$ cat config.mk
export PLATFORM = asap7
export DESIGN_NAME = pin_in_filter
export DESIGN_NICKNAME = d
export VERILOG_FILES = /design/src/rtl/pin_in_filter.sv
export SDC_FILE = /design/constraint.sdc
export NUM_CORES = 1
export LEC_CHECK = 0
export ABC_AREA = 0
export BUFFER_PORTS_ARGS = -buffer_cell BUFx2_ASAP7_75t_R
export CORE_ASPECT_RATIO = 0.6
export CORE_MARGIN = 1.5
export CORE_UTILIZATION = 35
export CORNER = WC
export CTS_BUF_LIST = BUFx4_ASAP7_75t_R
export DETAILED_ROUTE_END_ITERATION = 7
export GPL_TIMING_DRIVEN = 0
export HOLD_SLACK_MARGIN = 6.0
export PLACE_DENSITY = 0.65
export SYNTH_ARGS = -nofsm -noshare
export SYNTH_HDL_FRONTEND = slang
export SYNTH_SLANG_ARGS = --single-unit
$ cat constraint.sdc
# times in ps, capacitances in fF
create_clock -name clock_160 -period 1040 [get_ports clock_160]
set_input_delay 104 -clock clock_160 [delete_from_list [all_inputs] [get_ports clock_160]]
set_output_delay 104 -clock clock_160 [all_outputs]
set_load 0.5 [all_outputs]
$ cat src/rtl/pin_in_filter.sv
// Input pin conditioning: per-pin synchroniser, programmable glitch filter,
// and a valid/ready change-event word with sticky overflow reporting.
module pin_in_filter #(
  parameter int WIDTH       = 32,
  parameter int FILT_BITS   = 4,
  parameter int SYNC_STAGES = 2
) (
  input  logic                 clock_160,
  input  logic                 res,
  input  logic [WIDTH-1:0]     pin_raw,
  input  logic [WIDTH-1:0]     filt_en,
  input  logic [FILT_BITS-1:0] filt_len,
  output logic [WIDTH-1:0]     pin_in,
  input  logic [WIDTH-1:0]     evt_mask,
  output logic                 evt_valid,
  input  logic                 evt_ready,
  output logic [WIDTH-1:0]     evt_bits,
  output logic                 evt_overflow
);

  logic [WIDTH-1:0] sync_q [SYNC_STAGES];
  logic [WIDTH-1:0] sync_s;
  logic [WIDTH-1:0] pin_chg;

  always_ff @(posedge clock_160) begin
    if (res) begin
      for (int k = 0; k < SYNC_STAGES; k++) sync_q[k] <= '0;
    end else begin
      sync_q[0] <= pin_raw;
      for (int k = 1; k < SYNC_STAGES; k++) sync_q[k] <= sync_q[k-1];
    end
  end

  assign sync_s = sync_q[SYNC_STAGES-1];

  // One glitch filter per pin; pin_chg flags the cycle a new level is taken.
  for (genvar gi = 0; gi < WIDTH; gi++) begin : g_filt
    logic [FILT_BITS-1:0] cnt_q, cnt_d;
    logic                 lvl_q, lvl_d;

    always_comb begin
      cnt_d = cnt_q;
      lvl_d = lvl_q;
      if (!filt_en[gi]) begin
        lvl_d = sync_s[gi];
        cnt_d = '0;
      end else if (sync_s[gi] == lvl_q) begin
        cnt_d = '0;
      end else if (cnt_q >= filt_len) begin
        lvl_d = sync_s[gi];
        cnt_d = '0;
      end else if (cnt_q != '1) begin
        cnt_d = cnt_q + 1'b1;
      end
    end

    always_ff @(posedge clock_160) begin
      if (res) begin
        cnt_q <= '0;
        lvl_q <= 1'b0;
      end else begin
        cnt_q <= cnt_d;
        lvl_q <= lvl_d;
      end
    end

    assign pin_in[gi]  = lvl_q;
    assign pin_chg[gi] = lvl_d ^ lvl_q;
  end

  logic [WIDTH-1:0] chg_q;
  logic [WIDTH-1:0] pend_q, pend_d;
  logic [WIDTH-1:0] bits_q, bits_d;
  logic             valid_q, valid_d;
  logic             ovf_q, ovf_d;
  logic [WIDTH-1:0] acc;
  logic             ovf_new;

  assign acc = pend_q | chg_q;

  always_comb begin
    valid_d = valid_q;
    bits_d  = bits_q;
    pend_d  = pend_q;
    ovf_new = (|(chg_q & pend_q)) ||
              (valid_q && !evt_ready && (|(chg_q & bits_q)));
    if (!valid_q) begin
      if (|acc) begin
        bits_d  = acc;
        valid_d = 1'b1;
        pend_d  = '0;
      end
    end else begin
      pend_d = pend_q | chg_q;
      if (evt_ready) valid_d = 1'b0;
    end
    // A fresh overflow beats the clear-on-accept.
    if (ovf_new)                    ovf_d = 1'b1;
    else if (valid_q && evt_ready)  ovf_d = 1'b0;
    else                            ovf_d = ovf_q;
  end

  always_ff @(posedge clock_160) begin
    if (res) begin
      chg_q   <= '0;
      pend_q  <= '0;
      bits_q  <= '0;
      valid_q <= 1'b0;
      ovf_q   <= 1'b0;
    end else begin
      chg_q   <= pin_chg & evt_mask;
      pend_q  <= pend_d;
      bits_q  <= bits_d;
      valid_q <= valid_d;
      ovf_q   <= ovf_d;
    end
  end

  assign evt_valid    = valid_q;
  assign evt_bits     = bits_q;
  assign evt_overflow = ovf_q;

endmodule

==> qor.yml, run 1 <==
status: "complete, no violations"
synth_area_per_cell_um2: 0.1346
multiInputGateArea_um2: 109.5
post-route-period-util: 0.4718
avgViaCountPerCell: 7.476
htree_levels: 2
track_usage: 0.08401
core_um2: 636.2
critical_path_required_ps: 1163
final_cell_mix: "BUFx2, DFFHQNx1, INVx1"
start_kind: "flip-flop"
crit_path_cell_trace: "AND4x1 > AND5x2 > AND3x1 > AO31x2 > NAND2x2 > BUFx12f > NOR2x2"
antenna_left: 0
dpl.hpwl_um: 4396
wl_per_cell_um: 2.585
place.gp.congestion: 0.5800
cts_tree: "done"
cpPeakStageDelay_ps: 116
yosysSeqAreaShare: 0.4164
postCtsSetupBuffers: 0
crit_family: "simple AND/OR/NAND/NOR gates"
gr-total-overflow: 0
die-width_um: 35.77
synth_ff_type: "DFFHQNx1"
layout_commonest_cell: "BUFx2"
criticalPathCategory: "flip-flop to flip-flop"
crit_path_end_kind: "flip-flop"
area_growth_syn_to_layout_pct: 16.10
path_clk_slew_ps: 29
wl_m3_um: 2533
finalSetupViolCount: 0
worstMarginPinSlew_ps: 163.4
synth_nets: 1779
hold_viol_final: 0
wl_m4_um: 636
rows: 72
report.final.slew_viol_count: 0
drc: 0
synth_cells: 1676
die_area_um2: 810.6
cts_root_buffer: "BUFx4"
drt-m2-wl_um: 2465
io_buffers: 166
max_freq_mhz: 2038
register_area_um2: 93.90
fin_crit_ps: 490.7
ys_ff_latch: 322
chipHeight_um: 22.66
maxCapViolations: 0
stdcell_area_um2: 261.8
tns_ps: 0
rsz0062_at_grt: "false"
placedCellCount: 2023
grt_max_degree: 14
crit_arrival_ps: 614
grt_pass1_vias: 14870
layout.nets: 2139
cts_buffers: 54
crit_buf_inv: 1
synth_area_um2: 225.5
vias: 16870
dr.pass1.iters: 4
ys_types: 43
crit_fanout: 10
post_dp_cell_area_um2: 242.9
ios: 169
clockBufferDepth: 3
diodes: 0
relSlewSlack: 0.4895
instances_no_fill: 2256
p_leak_nw: 3190
power_density_mw_per_mm2: 2529
grt_pass1_wl_um: 8399
routed_wl_um: 5832
clock_latency_ps: 152
initial_utilization: 0.3545
ys_async_sr_fraction: 0
ir_drop_uv: 973.3
min_path_type: "primary input to flip-flop"
cp_slowest_cell: "DFFHQNx1"
yosys_warnings: 1
finalClockSkew_ps: 14.11
cts_sinks: 322
drt_iter0_drc: 473
layout-drive-gt1-share: 0.4790
fill_cells: 3010
## worst min-delay path: stages
cell	delay, ps
BUFx2	23
BUFx2	29
AND3x1	28
## cell usage after synthesis (5+ instances only)
library cell  instances  share of area
AO222x2              17          0.013
INVx1               175          0.034
AO22x1               19          0.011
OAI21x1              29          0.015
OR4x1                30          0.014
OA22x2               21          0.014
BUFx2               153          0.049
AO21x1               28          0.011
OA21x2               86          0.039
NAND2x1              47          0.018
OAI22x1              16          0.010
DFFHQNx1            322           0.42
INVx2                 7         0.0018
AND5x1                5         0.0026
NOR3x1               19          0.014
OR3x1                72          0.028
OA222x2               8         0.0062
AOI211x1             40          0.031
BUFx3                14         0.0054
AND4x1               15         0.0068
OA31x2                5         0.0048
NOR2x2               30          0.019
AND3x1              146          0.057
MAJx2                15         0.0087
NOR2x1               76          0.029
OA211x2              52          0.027
AOI21x1              35          0.018
XOR2x2               32          0.023
AND2x2              104          0.040
OR2x2                30          0.012
## report_power, final
group	leakage, nW	switching [W]	internal [W]
sequential	845	0.0000145	0.000309
clock	139	0.000107	0.000105
combinational	2210	0.0000614	0.0000615
total	3190	0.000183	0.000476
## worst paths after layout
| check | to | start | slack, ps | depth (start not counted) |
|---|---|---|---|---|
| worst max register to register | pend_q[2] | chg_q[6] | 549 | 7 |
| worst min register to register | sync_q[0][49] | sync_q[0][17] | 68 | 1 |
| worst min-delay path | chg_q[30] | evt_mask[30] | 17 | 3 |
| worst max-delay path | pend_q[2] | chg_q[6] | 549 | 7 |
## state kept, by name (all words and copies together), names as in the netlist
name and cells:
evt_bits 32, pend_q 32, g_filt.cnt_q 128, sync_q 64
evt_overflow 1, g_filt.lvl_q 32, evt_valid 1, chg_q 32
## through the flow
| step | utilization | setup slack [ps] | total power, W | hold WS [ps] |
|---|---|---|---|---|
| 3_3_place_gp | 0.3818 | 507.8 | 0.0004528 | 71.90 |
| 4_1_cts | 0.4087 | 553.4 | 0.0006630 | 6.100 |
| 6_report | 0.4116 | 549.3 | 0.0006621 | 16.74 |
| 3_5_place_dp | 0.3818 | 511.1 | 0.0004538 | 72.06 |
| 2_1_floorplan | - | 605.2 | 0.0004178 | 71.70 |
| 5_1_grt | 0.4116 | 532.0 | 0.0006832 | 6.067 |
## what timing repair did
action,4_1_cts,5_1_grt
resized for setup,0,0
hold endpoints to repair,67,46
hold buffers,113,25
## layout make-up
cell class,count,share of cell area
sequential,322,0.3586
buffer,177,0.05357
clock buffer,76,0.02963
clock inverter,19,0.004232
tap,181,0.02016
timing repair buffer,304,0.08465
multi-input combinational,995,0.4183
inverter,182,0.03080
## cell families after synthesis
group	share of synthesized area
adders and majority gates	0.008728
buffers and inverters	0.09795
and+or+nand+nor	0.2456
xor gates and xnor gates	0.02560
AOI/OAI and AO/OA	0.2057
DFF	0.4164
## routing by layer
metal	vias up	track usage
M1	6402	-
M2	9225	0.2148
M3	1046	0.1514
M4	190	0.02685
M5	2	0.01873
M6	0	0
M7	-	0
Power figures use the tool's default switching activity.
==> run 2, diff against run 1 <==
Settings changed: PLACE_DENSITY 0.65 to 0.67.
Clock period 1040 ps to 430 ps, I/O delays scaled along.
==> run 2 against run 1 <==
Compared with the run above: the flow now finishes with violations (setup timing); count of clock-buffer cells in the layout fell by 2; clock skew is 0.47 ps lower; utilization increased by 3.1 points; register-to-register slack worse by 560 ps; via count up 6.5%; global-route usage is 0.36 points higher; first-iteration DRC count up 7.4%; non-clock buffer count increased by 266; fmax is 10% higher; sequential cell count unchanged; final area rose by 7.5%; critical path type unchanged; largest power group unchanged.
==> qor.yml, run 2 (synthesized netlist as in run 1, its figures left out) <==
r2r_cells: 7
crit_path_cell_trace: "AND4x1 > AND4x2 > AND3x1 > AO31x2 > NAND2x2 > BUFx6f > NOR2x2"
track_usage: 0.08764
fin_ws_ps: -14.96
drt-m2-wl_um: 2407
largest_register_ffs: 128
top_regs: "g_filt.cnt_q x128, sync_q x64"
r2r-end: "pend_q[29]"
wl_per_cell_um: 2.408
drt_iter0_drc: 508
finalPower_w: 0.001625
rr_startpoint: "chg_q[10]"
io_buffers: 166
wl_m4_um: 788
cts_sinks: 322
p_leak_nw: 3545
dpl.hpwl_um: 4402
antenna_left: 0
post_dp_cell_area_um2: 242.9
hold-path-cell-count: 6
cts_buffers: 53
status: "finished, violations left"
hold_viol_final: 0
layout-drive-gt1-share: 0.5367
tns_ps: -373.1
clock_latency_ps: 152
relSlewSlack: 0.5121
finalSetupViolCount: 37
finalClockSkew_ps: 13.64
drc: 0
cp_slowest_cell: "DFFHQNx1"
criticalPathCategory: "flip-flop to flip-flop"
core_um2: 636.2
worstHoldEndpoint: "chg_q[7]"
fill_cells: 3055
diodes: 0
gr-total-overflow: 0
instances_no_fill: 2510
place.gp.congestion: 0.5896
routed_wl_um: 6044
cts_tree: "done"
die-width_um: 35.77
critical_path_required_ps: 557
rows: 72
ir_drop_uv: 2182
worstMarginPinSlew_ps: 156.1
htree_levels: 2
stdcell_area_um2: 281.4
power_density_mw_per_mm2: 5773
cpPeakStageDelay_ps: 105
final_cell_mix: "BUFx2, DFFHQNx1, INVx1"
min_from: "filt_en[7]"
avgViaCountPerCell: 7.155
wl_m3_um: 2625
top_register: "g_filt.cnt_q"
maxCapViolations: 0
report.final.slew_viol_count: 0
area_growth_syn_to_layout_pct: 24.79
die_area_um2: 810.6
r2r_slack_ps: -15
layout_commonest_cell: "BUFx2"
rsz0062_at_grt: "true"
max_freq_mhz: 2247
min_path_type: "primary input to flip-flop"
initial_utilization: 0.3545
chipHeight_um: 22.66
fin_crit_ps: 445.0
crit_path_end_kind: "flip-flop"
crit_fanout: 7
crit_family: "simple AND/OR/NAND/NOR gates"
post-route-period-util: 1.035
placedCellCount: 2023
crit_arrival_ps: 572
grt_pass1_vias: 16410
ios: 169
grt_pass1_wl_um: 8869
grt_max_degree: 14
post-route-util: 0.4424
cts_root_buffer: "BUFx4"
failed_checks: "setup timing"
start_kind: "flip-flop"
layout.nets: 2404
clockBufferDepth: 3
path_clk_slew_ps: 29
crit_buf_inv: 1
vias: 17960
dr.pass1.iters: 4
## run 2: cell types whose count changed in the layout (fill, tap and decap cells not counted)
cell,previous run,this run
INVx1,175,174
BUFx4f,4,1
BUFx12f,3,4
BUFx4,77,75
BUFx3,14,21
AND3x1,146,145
BUFx2,457,707
BUFx6f,2,13
INVx2,26,17
AND3x2,0,1
## run 2: final cells by class
cell class | instances | area, µm² | share of cell area
multi-input combinational | 995 | 109.5 | 0.3893
sequential | 322 | 93.90 | 0.3337
timing repair buffer | 570 | 41.86 | 0.1487
buffer | 177 | 14.68 | 0.05217
inverter | 182 | 8.077 | 0.02870
clock buffer | 74 | 7.552 | 0.02684
tap | 181 | 5.278 | 0.01876
clock inverter | 9 | 0.5249 | 0.001865
## run 2: timing repair
| action | CTS | global route |
|---|---|---|
| setup buffers | 37 | 11 |
| pin swaps | 28 | 13 |
| hold endpoints to repair | 176 | 12 |
| setup endpoints to repair | 62 | 69 |
| cloned | 3 | 1 |
| resized for setup | 9 | 23 |
| hold buffers | 343 | 9 |
## run 2: how the worst max path moves through the flow
stage                    from    endpoint  slack, ps  cells past startpoint
floorplan            chg_q[6]   pend_q[2]        0.2                      7
global placement    chg_q[10]  pend_q[16]        -42                      7
detailed placement  chg_q[10]  pend_q[16]        -43                      7
CTS                 chg_q[10]   pend_q[0]        -12                      7
global route        chg_q[10]  pend_q[12]        -24                      7
finish              chg_q[10]  pend_q[29]        -15                      7
## run 2: per-stage QoR
step / setup WS [ps] / hold slack [ps]
2_1_floorplan: 0.2048 / 45.86
3_3_place_gp: -41.80 / 71.84
3_5_place_dp: -43.33 / 72.02
4_1_cts: -11.63 / 6.147
5_1_grt: -24.32 / 7.194
6_report: -14.96 / 15.35
## run 2: report_power, final
part	internal, W	leakage [nW]	total [W]	switching [W]
clock	0.000243	128	0.000493	0.000250
sequential	0.000748	845	0.000784	0.0000348
combinational	0.000184	2570	0.000348	0.000161
## run 2: per-layer routing
metal  share of wire  track usage  up-vias
M5             0.037      0.01958        2
M1                 -            -     6921
M7                 0            0        -
M2              0.40       0.2164     9575
M4              0.13      0.03451      209
M6                 0            0        0
M3              0.43       0.1593     1253
## run 2: tightest hold or removal path, cell delays in order
cell and delay (ps):
BUFx2 19, BUFx2 23, BUFx2 24, OA21x2 31
NOR2x1 19, BUFx2 28
==> run 3, diff against run 2 <==
Settings changed: CTS_BUF_LIST BUFx4_ASAP7_75t_R to unset.
==> run 3 against run 2 <==
Compared with the run above: the flow still finishes with violations (setup timing); largest cell class unchanged; worst setup slack got worse by 6.4 ps; count of clock-buffer cells in the layout decreased by 43; sequential cell count unchanged.
==> qor.yml, run 3 (synthesized netlist as in run 1, its figures left out) <==
gr-total-overflow: 0
grt_pass1_wl_um: 8484
vias: 17170
rsz0062_at_grt: "true"
final_cell_mix: "BUFx2, DFFHQNx1, INVx1"
chipHeight_um: 22.66
power_density_mw_per_mm2: 6079
p_leak_nw: 3416
finalClockSkew_ps: 13.07
cts_sinks: 322
start_kind: "flip-flop"
placedCellCount: 2023
track_usage: 0.08363
power.switching_w: 0.0004334
drt_iter0_drc: 507
cts_tree: "done"
layout.nets: 2236
finalSetupViolCount: 51
diodes: 0
clockBufferDepth: 3
io_buffers: 166
rows: 72
place.gp.congestion: 0.5896
largest_register_ffs: 128
layout-drive-gt1-share: 0.4965
die_area_um2: 810.6
crit_path_end_kind: "flip-flop"
max_freq_mhz: 2216
status: "finished, violations left"
criticalPathCategory: "flip-flop to flip-flop"
htree_levels: 1
critical_path_required_ps: 530
avgViaCountPerCell: 7.381
fill_cells: 3024
wl_m4_um: 712
grt_pass1_vias: 15390
top_register: "g_filt.cnt_q"
hold_viol_final: 0
wl_per_cell_um: 2.513
area_growth_syn_to_layout_pct: 20.29
worstMarginPinSlew_ps: 152.1
top_regs: "g_filt.cnt_q x128, sync_q x64"
finalPower_w: 0.001649
clkPwrFrac: 0.322
ir_drop_uv: 3254
cts_buffers: 18
core_um2: 636.2
p_comb_frac: 0.202
drt-m2-wl_um: 2345
p_seq_frac: 0.477
top_layer: "M6"
intPower_w: 0.001212
antenna_left: 0
cpPeakStageDelay_ps: 96
fin_crit_ps: 451.4
ios: 169
initial_utilization: 0.3545
drc: 0
maxCapViolations: 0
crit_arrival_ps: 551
post-route-period-util: 1.050
clock_latency_ps: 128
layout_commonest_cell: "BUFx2"
fin_ws_ps: -21.36
sw_frac_of_total: 0.2628
cp_slowest_cell: "DFFHQNx1"
failed_checks: "setup timing"
wl_m3_um: 2581
crit_fanout: 7
routed_wl_um: 5846
instances_no_fill: 2326
cts_root_buffer: "BUFx8"
die-width_um: 35.77
report.final.slew_viol_count: 0
dr.pass1.iters: 4
relSlewSlack: 0.5248
path_clk_slew_ps: 25
dpl.hpwl_um: 4402
crit_buf_inv: 1
crit_path_cell_trace: "AND4x1 > AND5x2 > AND3x1 > AO31x2 > NAND2x2 > BUFx6f > NOR2x2"
crit_family: "simple AND/OR/NAND/NOR gates"
grt_max_degree: 25
min_path_type: "primary input to flip-flop"
run 3: cell count changes in the layout (fill, tap and decap cells not counted), sizes merged:
cell,delta
INV,-8
BUF,-176
run 3: worst min-delay path: stages:
cell and delay (ps):
BUFx2 23, BUFx2 28, AND2x2 30, INVx1 17, AOI21x1 15
run 3: final timing paths:
kind           startpoint          endpoint  slack, ps  cells past startpoint
min           filt_en[13]  g_filt[13].lvl_q          8                      5
min reg2reg  sync_q[0][3]     sync_q[0][35]         63                      1
max reg2reg     pend_q[6]        pend_q[28]        -21                      7
max             pend_q[6]        pend_q[28]        -21                      7
run 3: what timing repair did:
item                       in CTS  in global routing
gates cloned                    0                  4
pin swaps                       4                 33
setup buffers                  26                 11
hold buffers                  230                  0
hold endpoints to repair      147                  0
resized for setup               3                 21
setup endpoints to repair      60                 65
run 3: area by class of cell:
type / instances / area (µm²) / area share
multi-input combinational: 995 / 109.7 / 0.4044
sequential: 322 / 93.90 / 0.3461
timing repair buffer: 437 / 32.13 / 0.1185
buffer: 177 / 14.48 / 0.05337
inverter: 182 / 8.063 / 0.02972
clock buffer: 31 / 7.655 / 0.02822
tap: 181 / 5.278 / 0.01946
clock inverter: 1 / 0.07290 / 0.0002687
run 3: power groups by stage:
stage	registers (W)	clock network [W]	logic [W]
final	0.000786	0.000530	0.000333
after floorplan	0.000802	0	0.000204
after global placement	0.000809	0	0.000282
after CTS	0.000785	0.000533	0.000317
after global routing	0.000787	0.000552	0.000349
after detailed placement	0.000810	0	0.000284
run 3: metrics by stage:
stage                     TNS, ps  cell area (µm²)  hold slack (ps)  setup slack [ps]    util
after floorplan                 0            225.5            45.86            0.2048       -
after global placement      -2309            242.9            71.84            -41.80  0.3818
after detailed placement    -2491            242.9            72.02            -43.33  0.3818
after CTS                  -393.6            269.3            6.239            -16.45  0.4234
after global routing       -812.9            271.3            5.773            -26.94  0.4264
final                      -613.5            271.3            7.864            -21.36  0.4264
run 3: per-layer routing:
| layer | track usage | vias to the layer above |
|---|---|---|
| M1 | - | 6569 |
| M4 | 0.02756 | 166 |
| M2 | 0.2090 | 9277 |
| M3 | 0.1560 | 1155 |
| M7 | 0 | - |
| M6 | 0 | 0 |
| M5 | 0.01605 | 2 |
